### config.mk
export PLATFORM = asap7
export DESIGN_NAME = spi_sample_responder
export DESIGN_NICKNAME = d
export VERILOG_FILES = /design/src/rtl/spi_sample_responder.sv
export SDC_FILE = /design/constraint.sdc
export NUM_CORES = 1
export LEC_CHECK = 0
export ABC_AREA = 1
export BUFFER_PORTS_ARGS = -buffer_cell BUFx2_ASAP7_75t_R
export CELL_PAD_IN_SITES_DETAIL_PLACEMENT = 1
export CELL_PAD_IN_SITES_GLOBAL_PLACEMENT = 1
export CORE_ASPECT_RATIO = 1.5
export CORE_MARGIN = 1.5
export CORE_UTILIZATION = 50
export CORNER = BC
export DETAILED_ROUTE_END_ITERATION = 8
export GPL_TIMING_DRIVEN = 0
export PLACE_DENSITY_LB_ADDON = 0.1
export SYNTH_ARGS = -nofsm -noshare
export SYNTH_HDL_FRONTEND = slang
export SYNTH_SLANG_ARGS = --single-unit
### constraint.sdc
# times in ps, capacitances in fF
create_clock -name clock -period 364 [get_ports clock]
set_clock_uncertainty 10 [all_clocks]
set_input_delay 0 -clock clock [delete_from_list [all_inputs] [get_ports clock]]
set_output_delay 0 -clock clock [all_outputs]
set_load 2 [all_outputs]
### src/rtl/spi_sample_responder.sv
// SPI slave (CPOL=1, MSB first) that streams queued samples to the master on MISO.
// Build option SPI_RESPONDER_FIFO_EN: sample FIFO of FIFO_DEPTH entries; otherwise one holding register.
//
// state | meaning
// IDLE  | waiting for chipselect to fall; spi_data held at 0
// SHIFT | driving sample bits on each spi_clock falling edge
// HOLD  | all bits sent; LSB held until next spi_clock fall, then 0

module spi_sample_responder #(
  parameter int SAMPLE_WIDTH = 16,
  parameter int FIFO_DEPTH   = 4
) (
  input  logic                          clock,
  input  logic                          reset,
  input  logic [SAMPLE_WIDTH-1:0]       sample_data,
  input  logic                          sample_valid,
  output logic                          sample_ready,
  input  logic                          spi_clock,
  input  logic                          spi_chipselect,
  output logic                          spi_data,
  output logic                          frame_done,
  output logic                          underrun,
  output logic [$clog2(FIFO_DEPTH):0]   fifo_level
);

  localparam int LW = $clog2(FIFO_DEPTH) + 1;
  localparam int CW = $clog2(SAMPLE_WIDTH + 1);

  localparam logic [1:0] ST_IDLE  = 2'd0;
  localparam logic [1:0] ST_SHIFT = 2'd1;
  localparam logic [1:0] ST_HOLD  = 2'd2;

  logic [1:0]              state;
  logic [SAMPLE_WIDTH-1:0] shift_reg;
  logic [CW-1:0]           bit_count;

  logic cs_s1, cs_s2, cs_s3;
  logic sck_s1, sck_s2, sck_s3;
  logic [1:0] settle;
  logic cs_armed;

  logic cs_fall, cs_rise, sck_fall;
  logic start, fifo_empty, pop, push;
  logic [SAMPLE_WIDTH-1:0] head;

  // Synchronizers idle high so reset release never looks like an edge.
  always_ff @(posedge clock) begin
    if (reset) begin
      cs_s1  <= 1'b1;
      cs_s2  <= 1'b1;
      cs_s3  <= 1'b1;
      sck_s1 <= 1'b1;
      sck_s2 <= 1'b1;
      sck_s3 <= 1'b1;
    end else begin
      cs_s1  <= spi_chipselect;
      cs_s2  <= cs_s1;
      cs_s3  <= cs_s2;
      sck_s1 <= spi_clock;
      sck_s2 <= sck_s1;
      sck_s3 <= sck_s2;
    end
  end

  // After reset, a frame may only start once chipselect has been seen high with
  // the synchronizer flushed; a chipselect already low at release is not a new frame.
  always_ff @(posedge clock) begin
    if (reset) begin
      settle   <= 2'd0;
      cs_armed <= 1'b0;
    end else begin
      if (settle != 2'd3)
        settle <= settle + 2'd1;
      if (settle == 2'd3 && cs_s2)
        cs_armed <= 1'b1;
    end
  end

  assign cs_fall  = cs_armed & cs_s3 & ~cs_s2;
  assign cs_rise  = ~cs_s3 & cs_s2;
  assign sck_fall = sck_s3 & ~sck_s2;

  assign start      = (state == ST_IDLE) && cs_fall;
  assign fifo_empty = (fifo_level == '0);
  assign pop        = start && !fifo_empty;
  assign push       = sample_valid && sample_ready;

`ifdef SPI_RESPONDER_FIFO_EN
  localparam int AW = $clog2(FIFO_DEPTH);

  logic [SAMPLE_WIDTH-1:0] mem [FIFO_DEPTH];
  logic [AW-1:0]           wr_ptr;
  logic [AW-1:0]           rd_ptr;
  logic [LW-1:0]           level;

  assign sample_ready = (level < LW'(FIFO_DEPTH));
  assign fifo_level   = level;
  assign head         = mem[rd_ptr];

  always_ff @(posedge clock) begin
    if (push)
      mem[wr_ptr] <= sample_data;
  end

  always_ff @(posedge clock) begin
    if (reset) begin
      wr_ptr <= '0;
      rd_ptr <= '0;
      level  <= '0;
    end else begin
      if (push)
        wr_ptr <= wr_ptr + 1'b1;
      if (pop)
        rd_ptr <= rd_ptr + 1'b1;
      case ({push, pop})
        2'b10:   level <= level + 1'b1;
        2'b01:   level <= level - 1'b1;
        default: level <= level;
      endcase
    end
  end
`else
  logic [SAMPLE_WIDTH-1:0] hold_reg;
  logic                    hold_full;

  assign sample_ready = ~hold_full;
  assign fifo_level   = {{(LW-1){1'b0}}, hold_full};
  assign head         = hold_reg;

  // push needs the register empty and pop needs it full, so they never coincide.
  always_ff @(posedge clock) begin
    if (reset) begin
      hold_reg  <= '0;
      hold_full <= 1'b0;
    end else if (push) begin
      hold_reg  <= sample_data;
      hold_full <= 1'b1;
    end else if (pop) begin
      hold_full <= 1'b0;
    end
  end
`endif

  always_ff @(posedge clock) begin
    if (reset) begin
      state      <= ST_IDLE;
      shift_reg  <= '0;
      bit_count  <= '0;
      spi_data   <= 1'b0;
      frame_done <= 1'b0;
      underrun   <= 1'b0;
    end else begin
      frame_done <= 1'b0;
      underrun   <= 1'b0;
      case (state)
        ST_IDLE: begin
          spi_data <= 1'b0;
          if (start) begin
            shift_reg <= fifo_empty ? '0 : head;
            underrun  <= fifo_empty;
            bit_count <= '0;
            state     <= ST_SHIFT;
          end
        end
        ST_SHIFT: begin
          if (cs_rise) begin
            spi_data <= 1'b0;
            state    <= ST_IDLE;
          end else if (sck_fall) begin
            spi_data  <= shift_reg[SAMPLE_WIDTH-1];
            shift_reg <= {shift_reg[SAMPLE_WIDTH-2:0], 1'b0};
            bit_count <= bit_count + 1'b1;
            if (bit_count == CW'(SAMPLE_WIDTH - 1))
              state <= ST_HOLD;
          end
        end
        ST_HOLD: begin
          if (cs_rise) begin
            frame_done <= 1'b1;
            spi_data   <= 1'b0;
            state      <= ST_IDLE;
          end else if (sck_fall) begin
            spi_data <= 1'b0;
          end
        end
        default: begin
          spi_data <= 1'b0;
          state    <= ST_IDLE;
        end
      endcase
    end
  end

endmodule

# ---- Word-level counts from Yosys, hierarchy flattened
# Cells that the tools add are included.
dict set report word_totals {
  input_bits 21
  reg_bits 52
}
dict set report op_classes {
  n_reduce_logical 14
  n_mux 23
  n_bitwise 11
  eq_ne 12
  n_addsub 2
}
# cell count
set op_table {}
lappend op_table {{16-bit 2-to-1 mux} 4}
lappend op_table {{16-bit one-hot mux with 2 select lines} 1}
lappend op_table {{5-bit 2-to-1 mux} 3}
lappend op_table {{2-bit 2-to-1 mux} 5}
lappend op_table {{2-bit != test (second input constant)} 5}
lappend op_table {{5-bit one-hot mux with 2 select lines} 1}
lappend op_table {{3-bit != test (second input constant)} 3}
lappend op_table {{4-bit AND reduction} 2}
lappend op_table {{1-bit 2-to-1 mux} 7}
lappend op_table {{1-bit inverter} 7}
lappend op_table {{2-bit one-hot mux with 3 select lines} 1}
lappend op_table {{5-bit by 1-bit adder with 5-bit output (second input constant)} 1}
lappend op_table {{5-bit by 4-bit == test with 1-bit output (second input constant)} 1}
lappend op_table {{1-bit AND} 4}
lappend op_table {{2-bit == test (second input constant)} 2}
lappend op_table {{1-bit logical AND} 4}
lappend op_table {{2-bit nonzero test} 2}
lappend op_table {{3-bit zero test} 1}
lappend op_table {{3-bit OR reduction} 1}
lappend op_table {{2-bit by 1-bit adder with 2-bit output (second input constant)} 1}
lappend op_table {{2-bit by 1-bit == test with 1-bit output (second input constant)} 1}
lappend op_table {{2-bit zero test} 1}
lappend op_table {{1-bit one-hot mux with 2 select lines} 1}
lappend op_table {{2-bit AND reduction} 1}
lappend op_table {{other kinds (2)} 2}

# ---- Depth between registers and ports, before layout
# Gate-level depths: netlist (run 1).
dict set report logic_depth {
  depth_word 6
  mapped_depth 9
  depth_no_buf 7
}

# ---- Worst setup path after synthesis (run 1)
# OpenSTA, ideal clock, no wires.
dict set report synth_path {
  kind {register to register}
  startpoint {register state[0]}
  endpoint {register shift_reg[10]}
  setup_time_ps 11.6
  t_arrival_ps 178.9
  slack_ps 163.5
  required_time_ps 342.4
  stages_incl_launch_ff 9
  cell_sequence {DFFHQNx1 INVx2 NAND2x2 NOR2x2 NAND2x2 NAND2x2 BUFx6f NAND2x1 AOI21x1}
}
dict set report synth_between {
  elab_chain_len 4
  elab_cells_between_ends 9
  classes_between {eq/ne: 4; mux: 1; reduce/logical: 4}
}
# element line_no
set synth_lines {}
lappend synth_lines {{start, declared} 33} ;# logic [1:0] state;
lappend synth_lines {{start signal, assigned} 146} ;# state <= ST_IDLE;
lappend synth_lines {{start signal, assigned} 162} ;# state <= ST_SHIFT;
lappend synth_lines {{start signal, assigned} 168} ;# state <= ST_IDLE;
lappend synth_lines {{2-bit zero test} {83, 155}}
lappend synth_lines {{1-bit logical AND} 83} ;# assign start = (state == ST_IDLE) && cs_fall;
lappend synth_lines {{2-bit != test (no source line)} --}
lappend synth_lines {{4-bit AND reduction (no source line)} --}
lappend synth_lines {{end signal, assigned} 159} ;# shift_reg <= fifo_empty ? '0 : head;
lappend synth_lines {{end signal, assigned} 171} ;# shift_reg <= {shift_reg[SAMPLE_WIDTH-2:0], 1'b0};
lappend synth_lines {{end, declared} 34} ;# logic [SAMPLE_WIDTH-1:0] shift_reg;
# Several ways; a longest one is shown, not always the timed one.
# A chain may end at the register's enable or synchronous reset.

# ---- Worst setup path in the final report (run 1)
dict set report layout_path {
  startpoint {register cs_s2}
  endpoint {register shift_reg[11]}
}
dict set report layout_between {
  elab_chain_len 5
  elab_cells_between_ends 7
  classes_between {eq/ne: 2; bitwise: 3; reduce/logical: 2}
}
# element line_no
set layout_lines {}
lappend layout_lines {{start, declared} 37} ;# logic cs_s1, cs_s2, cs_s3;
lappend layout_lines {{start signal, assigned} 57} ;# cs_s2 <= cs_s1;
lappend layout_lines {{1-bit inverter} 79} ;# assign cs_fall = cs_armed & cs_s3 & ~cs_s2;
lappend layout_lines {{1-bit AND} 79}
lappend layout_lines {{1-bit logical AND} 83}
lappend layout_lines {{2-bit != test (no source line)} --}
lappend layout_lines {{4-bit AND reduction (no source line) (*)} --}
# Mark *: on every way between the ends. The rest lies on a longest branch, timed or not.

==> impl_results.md, run 1 <==
* Minimum clock period at 230 ps
* Delay of the slowest cell on the worst path at 53 ps
* Critical path type: reg -> reg
* Clock tree buffer depth at 2
* Synth unique cells at 22
* R2R Path End: shift_reg[11]
* Total clock sinks at 52
* Die area at 135 um2
* Largest area contributor in the netlist: DFFHQNx1
* Area of the multi-input gates at 18.2 um2
* Post-synth top flop: DFFHQNx1
* Vias in the first global route at 2807
* DPL Wire Length at 520 um
* Synth async-reset ratio at 0%
* Final setup fails at 0
* 1st-pass router iterations at 3
* Gpl congestion at 0.544
* Post-DR vias/cell at 5.97
* Pwr dens at 10900 mW/mm2
* Max Fclk at 4350 MHz
* M2 GRT Util at 13.6%
* Die Ht at 13.5 um
* Clock Pin Slew Worst Setup and Hold Paths at 35 ps
* First-pass GRT wire length at 1330 um
* Max Transition Viols Final at 0
* Final Cycle Share at 63.1%
* Static Leak at 27.0 nW
* P&R area growth vs syn at 25.9%
* Layout Nets at 404
* Top Usage Layer GRT: M3
* Synthesis Warnings at 1
* Routed Antenna Nets at 0
* Share of cells above drive strength 1 at 37.1%
* Drt total wl at 841 um
* Worst Hold End: head[8]
* M3 usage at 19.1%
* Path type of the worst min-delay path: in -> reg
* Most used cell along the critical path: NAND2x1
* Status: completed
* Global Route M4 Usage at 2.05%
* Post-Route Setup TNS at 0 ps
* Cell Rows at 38
* Port-buffer cells at 24
* Worst hold stages at 5
* Detailed-route via count at 2739
* Rel. slew slack at 80.8%
* CTS tree: built
* Filler Cells Inserted at 580
* Post-CTS Setup Inserts at 0
* Routed length per placed instance at 1.83 um
* Sequential fraction of the synthesis area at 41.4%
* DRC viols at 0
* Antenna cells at 0
* FF-to-FF Start: cs_s2
* Critical-path maximum fanout at 10
* Largest net degree at the start of global routing at 15
* Final hold slack at 0.650 ps
* Required @ worst endpoint at 390 ps
* Startpoint Class: flop
* Initial core utilization at 51.2%
* Global-route usage over all layers at 7.76%
* WP buf/inv at 3
* Place WS at 143 ps
* Critical Path End Type: flop
* Fin util at 64.5%
* Syn Inst Count at 285
* Reg area at 15.2 um2
* Clock root cell: BUFx2
* #FFs+latches synth at 52
* Mapped Area at 36.6 um2
* Die W at 9.99 um
* Max Cap Viol at 0
* # hold bufs at CTS at 63
* Starting DRT DRC Count at 34
* Setup WS post-layout at 134 ps
* Core ar. at 71.5 um2
* Worst skew pair latency at 43 ps
* Worst Path Arrival at 256 ps
* Syn avg cell area at 0.128 um2
* Cell family with most CP delay: simple AND/OR/NAND/NOR gates
* Top cells by area, synth: DFFHQNx1, NAND2x1, AOI21x1
* Worst-path cell chain: INVx1 -> NAND2x1 -> NAND2x1 -> NOR2x1 -> NOR2x1 -> BUFx6f -> NAND2x1 -> AOI21x1 -> BUFx2
* Count of final hold-check violations at 0
* Top-area cell type share of the netlist area at 41.4%
* Worst Tran Pin Value at 61.4 ps
* R2R depth at 9
* CP max stage cell: DFFHQNx1
* Io pins at 28
* H-tree depth at 2
* Post-cts resize count at 0
* Gr ovfl total at 0
* RSZ-0062 raised after global routing: no
* Num CTS Buffers at 5
* R2r setup slk at 134 ps
* Worst vdd ir at 2480 uV
* Worst hold start: sample_data[8]
==> worst max path at each step <==
stage,startpoint,end,depth (start not counted)
after detailed placement,state[0],shift_reg[15],8
final,cs_s2,shift_reg[11],9
after global placement,state[0],shift_reg[15],8
after global routing,cs_s2,shift_reg[11],9
after CTS,cs_s2,shift_reg[11],9
after floorplan,state[0],shift_reg[10],8
==> stage by stage <==
step	cells	power [W]	area, um2
after floorplan	286	0.000360	36.6
after global placement	386	0.000379	40.6
after detailed placement	386	0.000380	40.6
after CTS	456	0.000497	45.9
after global routing	459	0.000512	46.1
final	459	0.000500	46.1
==> cell type report <==
cell class / instances / area share, %
multi-input cells: 177 / 39.4
flip-flops and latches: 52 / 32.9
repair buffers: 90 / 14.2
well taps: 76 / 4.81
inverters: 38 / 3.64
plain buffers: 17 / 3.35
clock buffers: 7 / 1.46
tie cells: 2 / 0.190
==> worst reg2reg max path, stage by stage, from the launching register on <==
cell	delay [ps]
DFFHQNx1	53
INVx1	22
NAND2x1	15
NAND2x1	26
NOR2x1	23
NOR2x1	19
BUFx6f	20
NAND2x1	12
AOI21x1	9
BUFx2	14
==> power breakdown <==
group / switching [W] / total (W) / internal (W)
combinational: 0.0000930 / 0.000149 / 0.0000564
clock: 0.0000686 / 0.000110 / 0.0000410
sequential: 0.0000118 / 0.000241 / 0.000230
total: 0.000173 / 0.000500 / 0.000327
==> cells by family after synthesis <==
family                 share of synthesized area [%]
other                                          0.120
AND/OR/NAND/NOR                                 26.4
AO/OA/AOI/OAI                                   23.3
flip-flops                                      41.4
buffers and inverters                           8.80
==> Yosys cell counts, types with 2 or more instances <==
library cell  number
OA21x2             4
DFFHQNx1          52
OAI22x1           15
OA211x2           16
OAI21x1            4
BUFx6f             4
BUFx2             12
AOI21x1           27
AO21x1             5
OR2x2              2
NAND2x2            3
INVx1             37
AND3x1             3
NAND2x1           74
NOR2x1            20
==> metal layers <==
metal	routed length (um)	part of all wire [%]	vias up
M1	-	-	1098
M2	292	35	1549
M3	491	58	69
M4	32	3.8	23
M5	24	2.9	0
M6	0	0	0
M7	0	0	-
==> layout by cell type (no fill, tap or decap) <==
cell type	netlist	final
AOI21x1	27	27
OA21x2	4	4
TIELOx1	1	2
BUFx6f	4	4
DFFHQNx1	52	52
OR2x2	2	2
AND3x1	3	3
NAND3x1	1	1
BUFx12	0	1
NOR2x2	1	1
NOR2x1	20	20
AND2x2	1	1
OAI21x1	4	4
INVx2	1	1
NAND2x1	74	74
BUFx3	1	1
OAI22x1	15	15
OA211x2	16	16
BUFx2	12	108
INVx1	37	37
NOR3x1	1	1
NAND2x2	3	3
AO21x1	5	5
Power figures use the tool's default switching activity.
==> run 2, diff against run 1 <==
Settings changed: CORE_UTILIZATION 50 to 42.
Clock period 364 ps to 200 ps, I/O delays scaled along.
==> run 2 against run 1 <==
Net effect:
- core utilization shrank 5.8 points
- sequential share of layout area down 2.0 points
- global-route usage down 0.81 points
- design area increased by 6.5%
- non-clock buffer count up 24
- flip-flop and latch count unchanged
- total power grew 110%
- critical path depth did not move
- register-to-register slack got worse by 130 ps
- cell count up 6.8%
- wire length is 0.36% higher
- clock-buffer cell count up 1
- highest routed layer unchanged
==> impl_results.md, run 2 (synthesis results as in run 1) <==
* Share of cells above drive strength 1 at 42.9% (was 37.1%)
* Critical Path End Type: flop (unchanged)
* Commonest cells after routing, fill and taps aside: BUFx2, NAND2x1, DFFHQNx1 (unchanged)
* Io pins at 28 (unchanged)
* Cell Rows at 41 (was 38)
* Global-route usage over all layers at 6.94% (was 7.76%)
* Count of final hold-check violations at 0 (unchanged)
* P&R area growth vs syn at 34.2% (was 25.9%)
* CTS tree: built (unchanged)
* 1st-pass router iterations at 2 (was 3)
* Required @ worst endpoint at 223 ps (was 390 ps)
* Layout Nets at 428 (was 404)
* Max Cap Viol at 0 (unchanged)
* Static Leak at 30.1 nW (was 27.0 nW)
* Starting DRT DRC Count at 27 (was 34)
* Pwr dens at 21200 mW/mm2 (was 10900 mW/mm2)
* Total clock sinks at 52 (unchanged)
* M2 Wirelength at 295 um (was 292 um)
* Worst Path Arrival at 215 ps (was 256 ps)
* Critical path type: reg -> reg (unchanged)
* Fin util at 58.7% (was 64.5%)
* Port-buffer cells at 24 (unchanged)
* Placed Cells at 392 (was 386)
* Post-DR vias/cell at 5.66 (was 5.97)
* Gpl congestion at 0.529 (was 0.544)
* H-tree depth at 2 (unchanged)
* Worst skew pair latency at 45 ps (was 43 ps)
* Die Ht at 14.4 um (was 13.5 um)
* Clock Pin Slew Worst Setup and Hold Paths at 23 ps (was 35 ps)
* Final Cycle Share at 96.2% (was 63.1%)
* DRC viols at 0 (unchanged)
* Clock root cell: BUFx4 (was BUFx2)
* Gr ovfl total at 0 (unchanged)
* Most common cell after layout, fill and taps aside: BUFx2 (unchanged)
* Routed Antenna Nets at 0 (unchanged)
* CP max stage cell: DFFHQNx1 (unchanged)
* Final setup fails at 0 (unchanged)
* Area of the multi-input gates at 18.5 um2 (was 18.2 um2)
* Path type of the worst min-delay path: in -> reg (unchanged)
* Num CTS Buffers at 5 (unchanged)
* Critical-path maximum fanout at 10 (unchanged)
* Total chip power at 0.00104 W (was 0.000500 W)
* Vias in the first global route at 2842 (was 2807)
* Worst Tran Pin Value at 54.2 ps (was 61.4 ps)
* Core ar. at 83.7 um2 (was 71.5 um2)
* Startpoint Class: flop (unchanged)
* M4 wire len at 39 um (was 32 um)
* Initial core utilization at 43.7% (was 51.2%)
* Drt total wl at 844 um (was 841 um)
* Post-Route Setup TNS at 0 ps (unchanged)
* First-pass GRT wire length at 1350 um (was 1330 um)
* Die area at 153 um2 (was 135 um2)
* Reg area at 15.2 um2 (about the same)
* Minimum clock period at 192 ps (was 230 ps)
* Max Fclk at 5200 MHz (was 4350 MHz)
* Clock tree buffer depth at 2 (unchanged)
* RSZ-0062 raised after global routing: no (unchanged)
* M3 wire length at 480 um (was 491 um)
* Delay of the slowest cell on the worst path at 40 ps (was 53 ps)
* Die W at 10.6 um (was 9.99 um)
* Worst-path cell chain: BUFx6f -> INVx1 -> NOR2x1 -> NAND2x2 -> NOR2x2 -> NOR2x2 -> BUFx6f -> NAND2x1 -> AOI21x1 (was INVx1 -> NAND2x1 -> NAND2x1 -> NOR2x1 -> NOR2x1 -> BUFx6f -> NAND2x1 -> AOI21x1 -> BUFx2)
* R2r setup slk at 8 ps (was 134 ps)
* Worst vdd ir at 7020 uV (was 2480 uV)
* Finished Layout Cells at 490 (was 459)
* DPL Wire Length at 519 um (was 520 um)
* Largest net degree at the start of global routing at 16 (was 15)
* Filler Cells Inserted at 653 (was 580)
* Status: completed (unchanged)
* Max Transition Viols Final at 0 (unchanged)
* Antenna cells at 0 (unchanged)
* Rel. slew slack at 83.1% (was 80.8%)
* Routed length per placed instance at 1.72 um (was 1.83 um)
* Detailed-route via count at 2774 (was 2739)
-- run 2: changes by cell type in the layout (fill, tap and decap cells not counted) --
| cell | change |
|---|---|
| BUFx2 | +6 |
| BUFx4 | +5 |
| BUFx24 | +1 |
| DFFHQNx1 | -2 |
| NAND2x2 | +4 |
| NOR2x2 | +2 |
| NOR2x1 | -2 |
| BUFx12 | -1 |
| BUFx4f | +1 |
| BUFx6f | +1 |
| BUFx3 | +12 |
| NAND2x1 | -4 |
| DFFHQNx2 | +2 |
-- run 2: through the flow --
stage	worst slack (ps)	hold WS [ps]	instance area, um2
3_5_place_dp	-19.4	6.39	40.8
3_3_place_gp	-19.8	6.09	40.8
4_1_cts	1.59	4.22	48.3
2_1_floorplan	0.556	-5.45	36.6
6_report	7.57	5.43	49.1
5_1_grt	0.925	5.81	49.1
-- run 2: repair_timing --
item,in CTS,in global routing
setup endpoints to repair,21,20
hold endpoints to repair,41,0
setup buffers,4,9
hold buffers,77,0
resized for setup,7,1
pin swaps,2,3
-- run 2: worst paths after layout --
check	startpoint	to	cells past startpoint
worst min-delay path	spi_clock	sck_s1	6
worst max-delay path	state[1]	shift_reg[12]	9
worst max register to register	state[1]	shift_reg[12]	9
worst min register to register	sck_s1	sck_s2	1
-- run 2: area by class of cell --
| type | count | area share [%] |
|---|---|---|
| Buffer | 17 | 3.15 |
| Clock buffer | 8 | 2.32 |
| Inverter | 38 | 3.41 |
| Multi-Input combinational cell | 177 | 37.7 |
| Sequential cell | 52 | 30.9 |
| Tap cell | 82 | 4.87 |
| Tie cell | 2 | 0.178 |
| Timing Repair Buffer | 114 | 17.4 |
-- run 2: power breakdown --
part	internal (W)	switching, W
sequential	0.000418	0.0000211
clock	0.000145	0.000132
combinational	0.000137	0.000188
-- run 2: per-layer routing --
metal | track usage, % | vias up | part of all wire, %
M1 | - | 1147 | -
M2 | 12.6 | 1520 | 35
M3 | 16.6 | 87 | 57
M4 | 1.85 | 20 | 4.6
M5 | 2.17 | 0 | 3.6
M6 | 0 | 0 | 0
M7 | 0 | - | 0
-- run 2: critical path: cells and delay by family, from the launching register on --
kind                   cells  cell delay (ps)
and+or+nand+nor            5               69
AOI/OAI and AO/OA          1                9
DFF                        1               40
buffers and inverters      3               48
==> run 3, diff against run 2 <==
Settings changed: BUFFER_PORTS_ARGS -buffer_cell BUFx2_ASAP7_75t_R to unset, CORE_UTILIZATION 42 to 50, DONT_BUFFER_PORTS set to 1.
Clock period 200 ps to 235 ps, I/O delays scaled along.
==> run 3 against run 2 <==
Net effect:
- setup slack got worse by 2.7 ps
- fmax decreased by 16%
- global-route usage increased by 1.9 points
- largest power group unchanged
==> impl_results.md, run 3 (synthesis results as in run 1) <==
* Status: completed (unchanged)
* P&R area growth vs syn at 29.5% (was 34.2%)
* RSZ-0062 raised after global routing: no (unchanged)
* Max Cap Viol at 0 (unchanged)
* Largest net degree at the start of global routing at 18 (was 16)
* Pwr dens at 18100 mW/mm2 (was 21200 mW/mm2)
* Minimum clock period at 230 ps (was 192 ps)
* Max Transition Viols Final at 0 (unchanged)
* Startpoint Class: flop (unchanged)
* Clock tree buffer depth at 2 (unchanged)
* Final setup fails at 0 (unchanged)
* Core ar. at 71.5 um2 (was 83.7 um2)
* DRC viols at 0 (unchanged)
* Die Ht at 13.5 um (was 14.4 um)
* Max Fclk at 4350 MHz (was 5200 MHz)
* Post-Route Setup TNS at 0 ps (unchanged)
* Die W at 9.99 um (was 10.6 um)
* Clock Pin Slew Worst Setup and Hold Paths at 39 ps (was 23 ps)
* Worst vdd ir at 6990 uV (was 7020 uV)
* Port-buffer cells at 0 (was 24)
* Worst skew pair latency at 45 ps (about the same)
* Area of the multi-input gates at 18.2 um2 (was 18.5 um2)
* Share of cells above drive strength 1 at 38.8% (was 42.9%)
* Required @ worst endpoint at 258 ps (was 223 ps)
* Num CTS Buffers at 5 (unchanged)
* Critical path type: reg -> reg (unchanged)
* Count of final hold-check violations at 0 (unchanged)
* Starting DRT DRC Count at 28 (was 27)
* Final std cell area, no fill at 47.4 um2 (was 49.1 um2)
* Filler Cells Inserted at 574 (was 653)
* Routed Antenna Nets at 0 (unchanged)
* M2 Wirelength at 327 um (was 295 um)
* Path type of the worst min-delay path: in -> reg (unchanged)
* Worst Tran Pin Value at 65.2 ps (was 54.2 ps)
* Vias in the first global route at 2893 (was 2842)
* Most common cell after layout, fill and taps aside: BUFx2 (unchanged)
* Cell Rows at 38 (was 41)
* Commonest cells after routing, fill and taps aside: BUFx2, NAND2x1, DFFHQNx1 (unchanged)
* Clock root cell: BUFx2 (was BUFx4)
* Layout Nets at 412 (was 428)
* R2R Path End: shift_reg[8] (was shift_reg[12])
* Io pins at 28 (unchanged)
* Static Leak at 28.0 nW (was 30.1 nW)
* Reg area at 15.2 um2 (about the same)
* Die area at 135 um2 (was 153 um2)
* Final Cycle Share at 97.9% (was 96.2%)
* 1st-pass router iterations at 3 (was 2)
* Final hold slack at 4.85 ps (was 5.43 ps)
* Global-route usage over all layers at 8.88% (was 6.94%)
* Gr ovfl total at 0 (unchanged)
* FF-to-FF Start: state[0] (was state[1])
* CTS tree: built (unchanged)
* R2R depth at 7 (was 9)
* Critical Path End Type: flop (unchanged)
* Routed length per placed instance at 2.02 um (was 1.72 um)
* DPL Wire Length at 492 um (was 519 um)
* Gpl congestion at 0.535 (was 0.529)
* Initial core utilization at 51.2% (was 43.7%)
* Worst Path Arrival at 253 ps (was 215 ps)
* Total chip power at 0.000858 W (was 0.00104 W)
* Detailed-route via count at 2811 (was 2774)
* Setup WS post-layout at 4.86 ps (was 7.57 ps)
* Place WS at 15.6 ps (was -19.4 ps)
* Drt total wl at 945 um (was 844 um)
* First-pass GRT wire length at 1490 um (was 1350 um)
* Worst Hold End: sck_s1 (unchanged)
* R2r setup slk at 5 ps (was 8 ps)
* M3 wire length at 533 um (was 480 um)
* Critical-path maximum fanout at 10 (unchanged)
* Worst hold start: spi_clock (unchanged)
* H-tree depth at 2 (unchanged)
* Worst hold stages at 6 (unchanged)
* Area post-placement at 38.9 um2 (was 40.8 um2)
* Total clock sinks at 52 (unchanged)
* M4 wire len at 51 um (was 39 um)
* Rel. slew slack at 79.6% (was 83.1%)
* Post-DR vias/cell at 6.01 (was 5.66)
* Antenna cells at 0 (unchanged)
==> run 3: area by class of cell <==
type / count / share of cell area, %
inverter: 38 / 3.54
tap: 76 / 4.68
timing repair buffer: 98 / 15.1
clock inverter: 1 / 0.677
clock buffer: 7 / 2.18
multi-input combinational: 177 / 38.3
buffer: 17 / 3.26
tie: 2 / 0.185
sequential: 52 / 32.0
==> run 3: per-stage QoR <==
stage / cells / utilization [%]
4_1_cts: 466 / 66.1
6_report: 468 / 66.3
2_1_floorplan: 286 / -
5_1_grt: 468 / 66.3
3_3_place_gp: 362 / 54.4
3_5_place_dp: 362 / 54.4
==> run 3: how the worst max path moves through the flow <==
stage | from | endpoint | slack (ps)
2_1_floorplan | state[0] | shift_reg[10] | 34
3_3_place_gp | state[0] | shift_reg[7] | 15
3_5_place_dp | state[0] | shift_reg[15] | 16
4_1_cts | cs_s2 | shift_reg[11] | 7
5_1_grt | state[0] | shift_reg[10] | 1
6_report | state[0] | shift_reg[8] | 5
==> run 3: critical path, stage by stage (launching register included) <==
cell and delay [ps]:
DFFHQNx1 56, INVx2 13, NAND2x2 27, NAND2x1 35, BUFx3 35, OAI22x1 14, NAND2x1 11, AOI21x1 9
==> run 3: power by group <==
part,leakage (nW),internal [W],switching [W]
combinational,18.7,0.0000927,0.000149
sequential,8.32,0.000356,0.0000186
clock,0.996,0.000121,0.000122
total,28.0,0.000569,0.000289
==> run 3: layer usage <==
layer	part of all wire (%)	GRT usage (%)	up-vias
M4	5.4	2.05	27
M1	-	-	1115
M6	0	0	0
M2	35	17.0	1563
M7	0	0	-
M5	3.5	2.47	0
M3	56	21.0	106
==> run 3: timing repair <==
action                                  in CTS  in global routing
hold endpoints to repair                    41                  0
hold buffers                                96                  0
setup buffers                                0                  2
endpoints found under the setup margin       0                  2
resized for setup                            0                  1
